**src/rtl/revo_word_generator_pkg.sv**
```systemverilog
// Shared constants, FSM encoding and input-sanitising helpers for the revolution-marker word generator.
// Latency: none (declarations only).
// Backpressure: none (declarations only).
package revo_word_generator_pkg;

    localparam int BITS_PER_BUCKET      = 2;
    localparam int BUCKETS_PER_WORD     = 4;
    localparam int WORD_BITS            = BITS_PER_BUCKET * BUCKETS_PER_WORD;
    localparam int WORD_IDX_BITS        = 11;
    localparam int WIDTH_BITS           = 5;
    localparam int DEF_BUCKETS_PER_REVO = 5120;

    typedef enum logic [1:0] {
        ST_STOPPED  = 2'd0,
        ST_RUNNING  = 2'd1,
        ST_DRAINING = 2'd2
    } revo_state_e;

    // Width 0 means a single bucket; anything above max_w saturates.
    function automatic logic [WIDTH_BITS-1:0] clamp_width(input logic [WIDTH_BITS-1:0] w,
                                                          input int                   max_w);
        logic [WIDTH_BITS-1:0] res;
        res = w;
        if (w == '0) begin
            res = WIDTH_BITS'(1);
        end else if (int'(w) > max_w) begin
            res = WIDTH_BITS'(max_w);
        end
        return res;
    endfunction

endpackage

```
**src/rtl/revo_bucket_mask.sv**
```systemverilog
// Builds the 8-bit marker word for one word index from the latched offset/width (4 parallel compares).
// Latency: purely combinational.
// Backpressure: none; evaluated every cycle.
//
// Ports:
//   word_idx  in   word counter value w
//   offset    in   first marked bucket, already reduced below BUCKETS_PER_REVO
//   width     in   marker width in buckets, already clamped to 1..MAX_WIDTH
//   mask      out  bucket k drives bits {7-2k, 6-2k}
module revo_bucket_mask
    import revo_word_generator_pkg::*;
#(
    parameter int BUCKETS_PER_REVO = DEF_BUCKETS_PER_REVO,
    parameter int OFFSET_BITS      = 13
) (
    input  logic [WORD_IDX_BITS-1:0] word_idx,
    input  logic [OFFSET_BITS-1:0]   offset,
    input  logic [WIDTH_BITS-1:0]    width,
    output logic [WORD_BITS-1:0]     mask
);

    // One extra bit so p + N - offset never overflows before the single conditional subtract.
    localparam logic [OFFSET_BITS:0] N_EXT = (OFFSET_BITS+1)'(BUCKETS_PER_REVO);

    for (genvar k = 0; k < BUCKETS_PER_WORD; k++) begin : g_bucket
        logic [OFFSET_BITS:0] pos;
        logic [OFFSET_BITS:0] diff_raw;
        logic [OFFSET_BITS:0] diff;
        logic                 hit;

        // Bucket number p = 4*w + k.
        assign pos      = (OFFSET_BITS+1)'({word_idx, 2'(k)});
        assign diff_raw = pos + N_EXT - {1'b0, offset};
        assign diff     = (diff_raw >= N_EXT) ? (diff_raw - N_EXT) : diff_raw;
        assign hit      = (diff < (OFFSET_BITS+1)'(width));

        assign mask[WORD_BITS-1-BITS_PER_BUCKET*k -: BITS_PER_BUCKET] = {BITS_PER_BUCKET{hit}};
    end

endmodule

```
**src/rtl/revo_word_generator.sv**
```systemverilog
// Revolution-marker word source for the revo OSERDES lane: counts words around the ring, marks a bucket window.
// Latency: 1 cycle from counting word w to revo_word/revo/word_index for w on the outputs.
// Backpressure: none; one word every clock while running, OSERDES consumes unconditionally.
//
// Ports:
//   clock, reset   word clock; synchronous active-high reset
//   enable         run request (level); dropping it finishes the current revolution first
//   offset, width  marker placement, latched at start and at every revolution wrap
//   revo_word      8-bit word, bit 7 serialised first
//   revo           strobe with the word holding bucket 'offset'
//   word_index     index of the word currently on revo_word
//   running        FSM not STOPPED
// Optional build macro REVO_WORD_GENERATOR_EXT_SYNC_EN adds ext_sync (phase lock to an
// external revolution marker) and sync_slip (ext_sync seen anywhere but the last word).
module revo_word_generator
    import revo_word_generator_pkg::*;
#(
    parameter int BUCKETS_PER_REVO = DEF_BUCKETS_PER_REVO,
    parameter int MAX_WIDTH        = 16,
    parameter int OFFSET_BITS      = 13
) (
    input  logic                     clock,
    input  logic                     reset,
    input  logic                     enable,
    input  logic [OFFSET_BITS-1:0]   offset,
    input  logic [WIDTH_BITS-1:0]    width,
`ifdef REVO_WORD_GENERATOR_EXT_SYNC_EN
    input  logic                     ext_sync,
    output logic                     sync_slip,
`endif
    output logic [WORD_BITS-1:0]     revo_word,
    output logic                     revo,
    output logic [WORD_IDX_BITS-1:0] word_index,
    output logic                     running
);

    localparam int                         WORDS_PER_REVO = BUCKETS_PER_REVO / BUCKETS_PER_WORD;
    localparam logic [WORD_IDX_BITS-1:0]   LAST_WORD      = WORD_IDX_BITS'(WORDS_PER_REVO - 1);
    localparam logic [OFFSET_BITS-1:0]     N_OFF          = OFFSET_BITS'(BUCKETS_PER_REVO);

    revo_state_e               state_q, state_d;
    logic [WORD_IDX_BITS-1:0]  w_q, w_d;
    logic [OFFSET_BITS-1:0]    off_q, off_d;
    logic [WIDTH_BITS-1:0]     wid_q, wid_d;
    logic [WORD_BITS-1:0]      revo_word_q, revo_word_d;
    logic                      revo_q, revo_d;
    logic [WORD_IDX_BITS-1:0]  word_index_q, word_index_d;
    logic                      slip_q, slip_d;

    logic [WORD_BITS-1:0]      mask_w;
    logic                      active;
    logic                      wrap;
    logic                      sync;
    logic                      load;

    revo_bucket_mask #(
        .BUCKETS_PER_REVO (BUCKETS_PER_REVO),
        .OFFSET_BITS      (OFFSET_BITS)
    ) u_mask (
        .word_idx (w_q),
        .offset   (off_q),
        .width    (wid_q),
        .mask     (mask_w)
    );

    always_comb begin
        state_d      = state_q;
        w_d          = w_q;
        off_d        = off_q;
        wid_d        = wid_q;
        revo_word_d  = '0;
        revo_d       = 1'b0;
        word_index_d = '0;
        slip_d       = 1'b0;

        active = (state_q != ST_STOPPED);
        wrap   = active && (w_q == LAST_WORD);
`ifdef REVO_WORD_GENERATOR_EXT_SYNC_EN
        sync   = active && ext_sync;
`else
        sync   = 1'b0;
`endif

        case (state_q)
            ST_STOPPED: begin
                w_d = '0;
                if (enable) begin
                    state_d = ST_RUNNING;
                end
            end
            ST_RUNNING: begin
                // Dropping enable on the last word has already completed the revolution.
                if (!enable) begin
                    state_d = wrap ? ST_STOPPED : ST_DRAINING;
                end
            end
            ST_DRAINING: begin
                if (enable) begin
                    state_d = ST_RUNNING;
                end else if (wrap) begin
                    state_d = ST_STOPPED;
                end
            end
            default: begin
                state_d = ST_STOPPED;
            end
        endcase

        if (active) begin
            revo_word_d  = mask_w;
            // Word holding the offset bucket is offset / BUCKETS_PER_WORD.
            revo_d       = (OFFSET_BITS'(w_q) == (off_q >> 2));
            word_index_d = w_q;
            w_d          = (wrap || sync) ? '0 : (w_q + 1'b1);
            slip_d       = sync && !wrap;
        end

        // New placement only ever takes effect from word 0 of a revolution.
        load = ((state_q == ST_STOPPED) && enable) || wrap || sync;
        if (load) begin
            off_d = (offset >= N_OFF) ? (offset - N_OFF) : offset;
            wid_d = clamp_width(width, MAX_WIDTH);
        end
    end

    always_ff @(posedge clock) begin
        if (reset) begin
            state_q      <= ST_STOPPED;
            w_q          <= '0;
            off_q        <= '0;
            wid_q        <= WIDTH_BITS'(1);
            revo_word_q  <= '0;
            revo_q       <= 1'b0;
            word_index_q <= '0;
            slip_q       <= 1'b0;
        end else begin
            state_q      <= state_d;
            w_q          <= w_d;
            off_q        <= off_d;
            wid_q        <= wid_d;
            revo_word_q  <= revo_word_d;
            revo_q       <= revo_d;
            word_index_q <= word_index_d;
            slip_q       <= slip_d;
        end
    end

    assign revo_word  = revo_word_q;
    assign revo       = revo_q;
    assign word_index = word_index_q;
    assign running    = (state_q != ST_STOPPED);

`ifdef REVO_WORD_GENERATOR_EXT_SYNC_EN
    assign sync_slip  = slip_q;
`else
    logic unused_slip;
    assign unused_slip = slip_q;
`endif

endmodule

```
**config.mk**
```make
export PLATFORM = asap7
export DESIGN_NAME = revo_word_generator
export DESIGN_NICKNAME = d
export VERILOG_FILES = /design/src/rtl/revo_word_generator_pkg.sv /design/src/rtl/revo_bucket_mask.sv /design/src/rtl/revo_word_generator.sv
export SDC_FILE = /design/constraint.sdc
export NUM_CORES = 1
export LEC_CHECK = 0
export ABC_AREA = 1
export BUFFER_PORTS_ARGS = -buffer_cell BUFx4_ASAP7_75t_R
export CAP_MARGIN = 20
export CELL_PAD_IN_SITES_DETAIL_PLACEMENT = 1
export CELL_PAD_IN_SITES_GLOBAL_PLACEMENT = 1
export CORE_MARGIN = 1.2
export CORE_UTILIZATION = 52
export CORNER = BC
export CTS_CLUSTER_DIAMETER = 25
export DETAILED_ROUTE_END_ITERATION = 7
export PLACE_DENSITY_LB_ADDON = 0.05
export SLEW_MARGIN = 15
export SYNTH_ARGS = -nofsm -noshare
export SYNTH_HDL_FRONTEND = slang
export SYNTH_SLANG_ARGS = --single-unit
```
**constraint.sdc**
```tcl
# times in ps, capacitances in fF
create_clock -name clock -period 830 [get_ports clock]
set_input_delay 41.5 -clock clock [delete_from_list [all_inputs] [get_ports clock]]
set_output_delay 41.5 -clock clock [all_outputs]
set_load 0.5 [all_outputs]
```
==> results of run 1 <==
==> state kept, by name (all words and copies together) (netlist names) <==
| signal | count |
|---|---|
| off_q | 13 |
| revo | 1 |
| revo_word | 4 |
| state_q | 2 |
| w_q | 11 |
| wid_q | 5 |
| word_index | 11 |
==> logic make-up (layout without fill, tap and decap cells) <==
family	count (synthesis)	in the layout	share of synthesized area, %
flip-flops	47	47	19.5
buffers and inverters	110	139	8.67
AO/OA/AOI/OAI	145	145	23.0
adder cells (fa/ha/maj)	9	9	2.10
XOR/XNOR	56	56	12.9
AND/OR/NAND/NOR	228	228	33.8
==> layer usage <==
metal  share of wire (%)  global-route usage, %
M7                     0                      0
M6                     0                      0
M5                   2.0                   1.71
M4                   5.2                   1.92
M3                    52                   20.7
M2                    40                   20.7
==> worst min path at each step <==
| stage | endpoint | cells after the start | start | slack [ps] |
|---|---|---|---|---|
| after global routing | state_q[1] | 2 | enable | 6 |
| after global placement | w_q[10] | 1 | w_q[10] | 41 |
| after detailed placement | w_q[10] | 1 | w_q[10] | 42 |
| final | state_q[1] | 2 | enable | 7 |
| after CTS | state_q[1] | 2 | enable | 7 |
| after floorplan | state_q[1] | 1 | enable | 40 |
==> worst max-delay path, cell delays in order (launching register included) <==
cell and delay, ps:
DFFHQNx1 59, INVx2 15, NAND2x1 20, FAx1 128
INVx1 74, AOI21x1 32, NAND2x2 31, NOR3x1 18
NOR2x1 13, OAI21x1 11, NAND2x1 11, NAND3x1 12
NOR2x2 7
==> layout make-up <==
type                            count  share of cell area, %
Inverter                           88                   5.30
Sequential cell                    47                   17.9
Clock inverter                      2                  0.610
Tap cell                           84                   3.20
Multi-Input combinational cell    438                   66.0
Timing Repair Buffer               43                   5.70
Clock buffer                        6                   1.24
==> per-stage QoR <==
step | hold WS, ps | area [um2] | total power, W
after global placement | 41.0 | 75.0 | 0.000237
final | 7.21 | 76.5 | 0.000305
after detailed placement | 41.6 | 75.0 | 0.000239
after floorplan | 39.5 | 70.3 | 0.000223
after CTS | 6.51 | 76.5 | 0.000306
after global routing | 6.32 | 76.5 | 0.000314
==> Yosys cell counts (all sizes together) <==
cell | n | share of area, %
OA211 | 2 | 0.33
AO21 | 15 | 1.9
FA | 4 | 1.2
NOR3 | 11 | 2.7
NAND3 | 19 | 4.3
INV | 88 | 5.8
OAI21 | 46 | 7.6
OA21 | 35 | 5.1
XOR2 | 49 | 11
OR3 | 1 | 0.12
BUF | 22 | 2.9
OR5 | 1 | 0.17
AND2 | 18 | 2.2
XNOR2 | 7 | 1.6
OA22 | 1 | 0.21
NOR2 | 89 | 12
OAI22 | 1 | 0.21
AOI211 | 2 | 0.50
DFFHQN | 47 | 20
AND3 | 16 | 2.0
MAJ | 5 | 0.93
AOI22 | 2 | 0.41
NAND2 | 73 | 10
AOI21 | 41 | 6.8
==> power by group through the flow <==
stage | Combinational, W | Sequential (W) | Clock (W)
3_3_place_gp | 0.000141 | 0.0000963 | 0
6_report | 0.000143 | 0.0000930 | 0.0000693
3_5_place_dp | 0.000142 | 0.0000965 | 0
2_1_floorplan | 0.000129 | 0.0000945 | 0
4_1_cts | 0.000143 | 0.0000930 | 0.0000705
5_1_grt | 0.000148 | 0.0000934 | 0.0000730
==> results.sh, run 1 <==
export IMPL_status="finished, final reports clean"
export IMPL_p_sw_w=0.000124
export IMPL_setup_tns_ps=0
export IMPL_gp_congestion=0.581
export IMPL_arrival_ps=483
export IMPL_die_area_um2=197
export IMPL_skew_ps=3.69
export IMPL_cts_buffers=5
export IMPL_dpl_hpwl_um=1240
export IMPL_drt_m2_wl_um=590
export IMPL_root_buffer="BUFx4"
export IMPL_clk_path_buf_depth=2
export IMPL_fin_util_pct=58.3
export IMPL_critPathLaunchType="flip-flop"
export IMPL_post_cts_setup_buffers=0
export IMPL_cp_startpoint="w_q[2]"
export IMPL_final_common_cell="NOR2x1"
export IMPL_r2r_end="revo_word[5]"
export IMPL_place_ws_ps=384
export IMPL_cts_tree="built"
export IMPL_nNetsFinal=648
export IMPL_ant_nets=0
export IMPL_netlist_area_um2=70.3
export IMPL_track_usage_pct=9.40
export IMPL_grt_max_degree=21
export IMPL_internal_power_w=0.000181
export IMPL_start_util_pct=53.6
export IMPL_fin_cells=708
export IMPL_maxCapViolCount=0
export IMPL_drive_gt1_share_pct=32.5
export IMPL_required_ps=870
export IMPL_wire_per_inst_um=2.07
export IMPL_layout_common_cells="NOR2x1, INVx1, NAND2x1"
export IMPL_slew_headroom_pct=45.5
export IMPL_routed_wl_um=1460
export IMPL_dpl_cell_count=700
export IMPL_cts_sinks=47
export IMPL_critPathMaxFanout=7
export IMPL_dr_pass1_iters=3
export IMPL_die_w_um=14.0
export IMPL_nFillCells=1014
export IMPL_multi_input_area_um2=50.5
export IMPL_wl_m3_um=768
export IMPL_dr_first_iter_drc_count=79
export IMPL_ir_drop_mv=1.53
export IMPL_ys_ff_latch=47
export IMPL_power_density_mw_per_mm2=3990
export IMPL_finalCriticalPeriod_ps=443
export IMPL_crit_end="revo_word[5]"
export IMPL_antenna_cells=0
export IMPL_num_vias=4802
export IMPL_ctsHoldBuffers=0
export IMPL_r2r_start="w_q[2]"
export IMPL_numPortBuffers=41
export IMPL_clock_fmax_ghz=2.25
export IMPL_htreeDepth=2
export IMPL_slew_violations=0
export IMPL_ys_seq_area_share_pct=19.5
export IMPL_setup_viol=0
export IMPL_hold_class="in -> reg"
export IMPL_cts_resized=0
export IMPL_ys_types=34
export IMPL_yosys_warnings=1
export IMPL_avgViaCountPerCell=6.78
export IMPL_grt_pass1_wl_um=2340
export IMPL_cellLeakagePower_nw=50.4
export IMPL_die_h_um=14.0
export IMPL_swShare_pct=40.8
export IMPL_pwr_share_seq_pct=30.5
export IMPL_io_pins=42
export IMPL_clkTransAtPathRegs_ps=25
export IMPL_comb_power_share_pct=46.8
export IMPL_fin_ws_ps=387
export IMPL_syn_avg_cell_area_um2=0.118
export IMPL_dr_wl_m4_um=76
export IMPL_seq_area_um2=13.7
export IMPL_synth_cells=595
export IMPL_hold_viol_final=0
export IMPL_rsz0062_at_grt="no"
export IMPL_end_kind="flip-flop"
export IMPL_areaGrowthSynthToFinish_pct=8.80
export IMPL_syn_num_nets=620
export IMPL_coreArea_um2=131
export IMPL_drcViolationCount=0
export IMPL_fp_row_count=42
export IMPL_clock_latency_ps=47
export IMPL_reg2reg_setup_slack_ps=387
export IMPL_overflow=0
export IMPL_worstSetupPathType="reg -> reg"
export IMPL_min_period_over_period_pct=53.4
export IMPL_tightest_slew_ps=174
export IMPL_rr_worst_depth=12
export IMPL_p_clk_share_pct=22.7
export IMPL_grt_pass1_vias=4723
No activity file was read; power rests on OpenSTA's default activity.
==> run 2, diff against run 1 <==
--- a/config.mk
+++ b/config.mk
@@ -11,7 +11,7 @@
 export CELL_PAD_IN_SITES_DETAIL_PLACEMENT = 1
 export CELL_PAD_IN_SITES_GLOBAL_PLACEMENT = 1
 export CORE_MARGIN = 1.2
-export CORE_UTILIZATION = 52
+export CORE_UTILIZATION = 48
 export CORNER = BC
 export CTS_CLUSTER_DIAMETER = 25
 export DETAILED_ROUTE_END_ITERATION = 7
==> constraint.sdc (replaced) <==
# times in ps, capacitances in fF
create_clock -name clock -period 410 [get_ports clock]
set_input_delay 20.5 -clock clock [delete_from_list [all_inputs] [get_ports clock]]
set_output_delay 20.5 -clock clock [all_outputs]
set_load 0.5 [all_outputs]
==> run 2 against run 1 <==
Effect of this change:
- fmax grew 35%
- wire length up 0.55%
- via count down 1.5%
- hold slack got worse by 3.8 ps
- sequential power rose by 100%
- die area rose by 6.9%
- power grew 100%
- critical path depth up 2
- largest power group unchanged
==> results.sh, run 2 (synthesized netlist as in run 1, its figures left out) <==
export IMPL_antenna_cells=0
export IMPL_skew_ps=3.78
export IMPL_slew_violations=0
export IMPL_critPathLaunchType="flip-flop"
export IMPL_clkTransAtPathRegs_ps=24
export IMPL_maxCapViolCount=0
export IMPL_p_sw_w=0.000246
export IMPL_overflow=0
export IMPL_arrival_ps=368
export IMPL_areaGrowthSynthToFinish_pct=10.4
export IMPL_hold_class="in -> reg"
export IMPL_dpl_cell_count=707
export IMPL_fin_cells=729
export IMPL_finalCriticalPeriod_ps=329
export IMPL_io_pins=42
export IMPL_r2r_start="w_q[5]"
export IMPL_slew_headroom_pct=73.1
export IMPL_fp_row_count=44
export IMPL_worstSetupPathType="reg -> reg"
export IMPL_final_common_cell="NOR2x1"
export IMPL_root_buffer="BUFx4"
export IMPL_htreeDepth=2
export IMPL_cellLeakagePower_nw=51.2
export IMPL_gp_congestion=0.600
export IMPL_dr_pass1_iters=3
export IMPL_ir_drop_mv=2.37
export IMPL_dpl_hpwl_um=1250
export IMPL_status="finished, final reports clean"
export IMPL_postPlaceCellArea_um2=75.4
export IMPL_wire_per_inst_um=2.02
export IMPL_ant_nets=0
export IMPL_reg2reg_setup_slack_ps=81
export IMPL_layout_common_cells="NOR2x1, INVx1, NAND2x1"
export IMPL_grt_pass1_vias=4792
export IMPL_min_period_over_period_pct=80.2
export IMPL_rr_worst_depth=14
export IMPL_internal_power_w=0.000368
export IMPL_setup_tns_ps=0
export IMPL_drive_gt1_share_pct=34.3
export IMPL_num_vias=4728
export IMPL_hold_viol_final=0
export IMPL_tightest_slew_ps=86.1
export IMPL_avgViaCountPerCell=6.49
export IMPL_power_density_mw_per_mm2=7920
export IMPL_nNetsFinal=665
export IMPL_setup_viol=0
export IMPL_cts_buffers=5
export IMPL_fin_util_pct=54.2
export IMPL_largest_reg_flops=13
export IMPL_clock_latency_ps=46
export IMPL_numPortBuffers=41
export IMPL_start_util_pct=49.1
export IMPL_cts_sinks=47
export IMPL_r2r_end="revo_word[5]"
export IMPL_design_area_um2=77.6
export IMPL_clk_path_buf_depth=2
export IMPL_comb_power_share_pct=47.5
export IMPL_cts_tree="built"
export IMPL_pwr_share_seq_pct=30.6
export IMPL_rsz0062_at_grt="no"
export IMPL_p_clk_share_pct=21.8
export IMPL_largest_register="off_q"
export IMPL_drcViolationCount=0
export IMPL_die_w_um=14.5
export IMPL_critPathMaxFanout=7
export IMPL_crit_end="revo_word[5]"
export IMPL_coreArea_um2=143
export IMPL_dr_first_iter_drc_count=74
export IMPL_die_area_um2=210
export IMPL_track_usage_pct=8.90
export IMPL_routed_wl_um=1470
export IMPL_cts_resized=0
export IMPL_grt_max_degree=21
export IMPL_end_kind="flip-flop"
export IMPL_cp_startpoint="w_q[5]"
export IMPL_required_ps=449
export IMPL_swShare_pct=40.1
export IMPL_clock_fmax_ghz=3.04
export IMPL_die_h_um=14.5
export IMPL_power_w=0.000614
export IMPL_nFillCells=1056
export IMPL_grt_pass1_wl_um=2380
## run 2: power by group through the flow
| stage | Clock [W] | Sequential [W] | Combinational [W] |
|---|---|---|---|
| final | 0.000134 | 0.000188 | 0.000292 |
| after global routing | 0.000142 | 0.000189 | 0.000304 |
| after CTS | 0.000137 | 0.000188 | 0.000292 |
| after detailed placement | 0 | 0.000195 | 0.000289 |
| after global placement | 0 | 0.000195 | 0.000287 |
| after floorplan | 0 | 0.000191 | 0.000260 |
## run 2: cell type report
cell class / count / area [um2] / share of cell area (%)
clock buffers: 7 / 1.02 / 1.32
inverters: 88 / 4.05 / 5.22
well taps: 88 / 2.57 / 3.31
repair buffers: 60 / 5.64 / 7.27
flip-flops and latches: 47 / 13.7 / 17.7
clock inverters: 1 / 0.117 / 0.150
multi-input cells: 438 / 50.5 / 65.1
## run 2: worst min-delay path by stage
stage | startpoint | end | slack (ps) | depth (start not counted)
2_1_floorplan | enable | state_q[1] | 19 | 1
5_1_grt | offset[0] | off_q[0] | 1 | 3
6_report | offset[0] | off_q[0] | 3 | 3
3_5_place_dp | enable | state_q[1] | 38 | 2
3_3_place_gp | enable | state_q[1] | 37 | 2
4_1_cts | offset[0] | off_q[0] | 2 | 3
## run 2: metrics by stage
step	hold slack (ps)	setup slack, ps
2_1_floorplan	18.5	107
3_3_place_gp	37.2	82.3
3_5_place_dp	38.1	78.1
4_1_cts	2.37	80.8
5_1_grt	1.15	62.7
6_report	3.38	81.3
## run 2: what timing repair did
action,4_1_cts,5_1_grt
setup endpoints to repair,0,0
setup buffers,0,0
hold buffers,14,0
hold endpoints to repair,14,0
## run 2: worst max-delay path, cell delays in order (launching register included)
cell,delay (ps)
DFFHQNx1,56
INVx2,15
NAND2x1,15
INVx1,11
FAx1,62
BUFx3,33
INVx1,16
NAND2x1,12
NOR2x2,16
AOI21x1,22
NAND2x1,17
OAI21x1,11
NAND2x1,12
NAND3x1,12
NOR2x2,8
## run 2: layer usage
metal	routed length [um]	GRT usage [%]	vias up
M1	-	-	1955
M2	609	19.6	2599
M3	753	19.1	143
M4	74	2.18	31
M5	34	1.79	0
M6	0	0	0
M7	0	0	-
==> run 3, diff against run 2 <==
==> constraint.sdc (replaced) <==
# times in ps, capacitances in fF
create_clock -name clock -period 310 [get_ports clock]
set_input_delay 15.5 -clock clock [delete_from_list [all_inputs] [get_ports clock]]
set_output_delay 15.5 -clock clock [all_outputs]
set_load 0.5 [all_outputs]
==> run 3 against run 2 <==
Effect of this change:
- combinational power up 35%
- sequential power increased by 32%
- clock skew is 0.10 ps lower
- clock power up 19%
- first-iteration DRC count down 38%
- largest power group unchanged
==> results.sh, run 3 (synthesized netlist as in run 1, its figures left out) <==
export IMPL_slew_headroom_pct=72.5
export IMPL_start_util_pct=49.1
export IMPL_coreArea_um2=143
export IMPL_antenna_cells=0
export IMPL_setup_viol=0
export IMPL_largest_register="off_q"
export IMPL_root_buffer="BUFx4"
export IMPL_track_usage_pct=9.05
export IMPL_routed_wl_um=1500
export IMPL_cts_tree="built"
export IMPL_wire_per_inst_um=2.01
export IMPL_drcViolationCount=0
export IMPL_die_h_um=14.5
export IMPL_dr_wl_m4_um=86
export IMPL_io_pins=42
export IMPL_skew_ps=3.68
export IMPL_fin_cells=749
export IMPL_dr_pass1_iters=3
export IMPL_cts_sinks=47
export IMPL_rsz0062_at_grt="no"
export IMPL_post_cts_setup_buffers=0
export IMPL_clk_path_buf_depth=2
export IMPL_dpl_hpwl_um=1270
export IMPL_path_cells="INVx1 -> NOR2x1 -> FAx1 -> BUFx6f -> NOR2x1 -> AOI21x1 -> INVx1 -> AOI21x1 -> NAND2x1 -> XOR2x2 -> NAND2x1 -> NOR3x1"
export IMPL_arrival_ps=335
export IMPL_grt_max_degree=20
export IMPL_areaGrowthSynthToFinish_pct=12.7
export IMPL_htreeDepth=2
export IMPL_final_common_cell="NOR2x1"
export IMPL_clkTransAtPathRegs_ps=25
export IMPL_largest_reg_flops=13
export IMPL_hold_viol_final=0
export IMPL_internal_power_w=0.000469
export IMPL_num_vias=4920
export IMPL_cts_resized=0
export IMPL_fp_row_count=44
export IMPL_hold_class="in -> reg"
export IMPL_swShare_pct=41.5
export IMPL_nNetsFinal=685
export IMPL_gp_congestion=0.586
export IMPL_setup_tns_ps=0
export IMPL_max_stage_delay_ps=49
export IMPL_ir_drop_mv=2.87
export IMPL_maxCapViolCount=0
export IMPL_ant_nets=0
export IMPL_critPathLaunchType="flip-flop"
export IMPL_worst_path_max_delay_cell="DFFHQNx1"
export IMPL_power_density_mw_per_mm2=10100
export IMPL_pwr_share_seq_pct=31.0
export IMPL_cts_buffers=5
export IMPL_p_sw_w=0.000334
export IMPL_dpl_cell_count=710
export IMPL_critPathMaxFanout=9
export IMPL_grt_pass1_wl_um=2410
export IMPL_die_w_um=14.5
export IMPL_overflow=0
export IMPL_numPortBuffers=41
export IMPL_layout_common_cells="NOR2x1, INVx1, NAND2x1"
export IMPL_p_clk_share_pct=20.0
export IMPL_dr_first_iter_drc_count=46
export IMPL_cellLeakagePower_nw=52.2
export IMPL_min_period_over_period_pct=95.1
export IMPL_finalCriticalPeriod_ps=295
export IMPL_end_kind="flip-flop"
export IMPL_worstSetupPathType="reg -> reg"
export IMPL_avgViaCountPerCell=6.57
export IMPL_drt_m2_wl_um=611
export IMPL_grt_pass1_vias=4794
export IMPL_drive_gt1_share_pct=36.3
export IMPL_slew_violations=0
export IMPL_comb_power_share_pct=49.0
export IMPL_status="finished, final reports clean"
export IMPL_die_area_um2=210
export IMPL_clock_latency_ps=47
export IMPL_tightest_slew_ps=87.9
export IMPL_required_ps=350
export IMPL_clock_fmax_ghz=3.39
export IMPL_wl_m3_um=774
run 3: final timing paths:
path         startpoint  depth (start not counted)  slack, ps      endpoint
max            off_q[6]                         12         15  revo_word[1]
max reg2reg    off_q[6]                         12         15  revo_word[1]
min               reset                          4          4     off_q[12]
min reg2reg     w_q[10]                          1         42       w_q[10]
run 3: metrics by stage:
step | hold slack, ps | total power (W) | setup WS [ps] | util (%) | instance area, um2
after floorplan | 13.5 | 0.000597 | 7.03 | - | 70.3
after global placement | 32.1 | 0.000641 | 19.8 | 53.0 | 75.8
after detailed placement | 32.6 | 0.000644 | 13.8 | 53.0 | 75.8
after CTS | 0.585 | 0.000807 | 14.4 | 55.3 | 79.1
after global routing | 3.04 | 0.000830 | 1.67 | 55.4 | 79.2
final | 4.40 | 0.000803 | 15.3 | 55.4 | 79.2
run 3: critical path, delay by kind of cell (launching register included):
kind            cells  cell delay (ps)
flops               1               49
fa+ha+maj           1               42
simple gates        5               66
xor+xnor            1               27
compound gates      2               39
buf+inv             3               62
run 3: layer usage:
| metal | up-vias | global-route usage (%) | share of wire [%] |
|---|---|---|---|
| M7 | - | 0 | 0 |
| M6 | 0 | 0 | 0 |
| M5 | 0 | 1.86 | 2.1 |
| M4 | 31 | 2.03 | 5.7 |
| M3 | 150 | 19.4 | 51 |
| M2 | 2740 | 20.1 | 41 |
| M1 | 1999 | - | - |
run 3: power groups by stage:
stage	clock network (W)	registers (W)	logic, W
4_1_cts	0.000164	0.000249	0.000394
3_5_place_dp	0	0.000258	0.000386
5_1_grt	0.000170	0.000250	0.000410
3_3_place_gp	0	0.000258	0.000383
2_1_floorplan	0	0.000253	0.000344
6_report	0.000160	0.000249	0.000393
run 3: repair_timing:
action,in CTS,in global routing
hold buffers,29,2
endpoints found under the hold margin,19,3
setup endpoints to repair,0,0
run 3: layout make-up:
type / count / area (um2)
tap: 88 / 2.57
fill: 1091 / 63.8
multi-input combinational: 438 / 50.5
clock buffer: 6 / 0.744
sequential: 47 / 13.7
timing repair buffer: 80 / 7.26
inverter: 88 / 4.05
clock inverter: 2 / 0.423
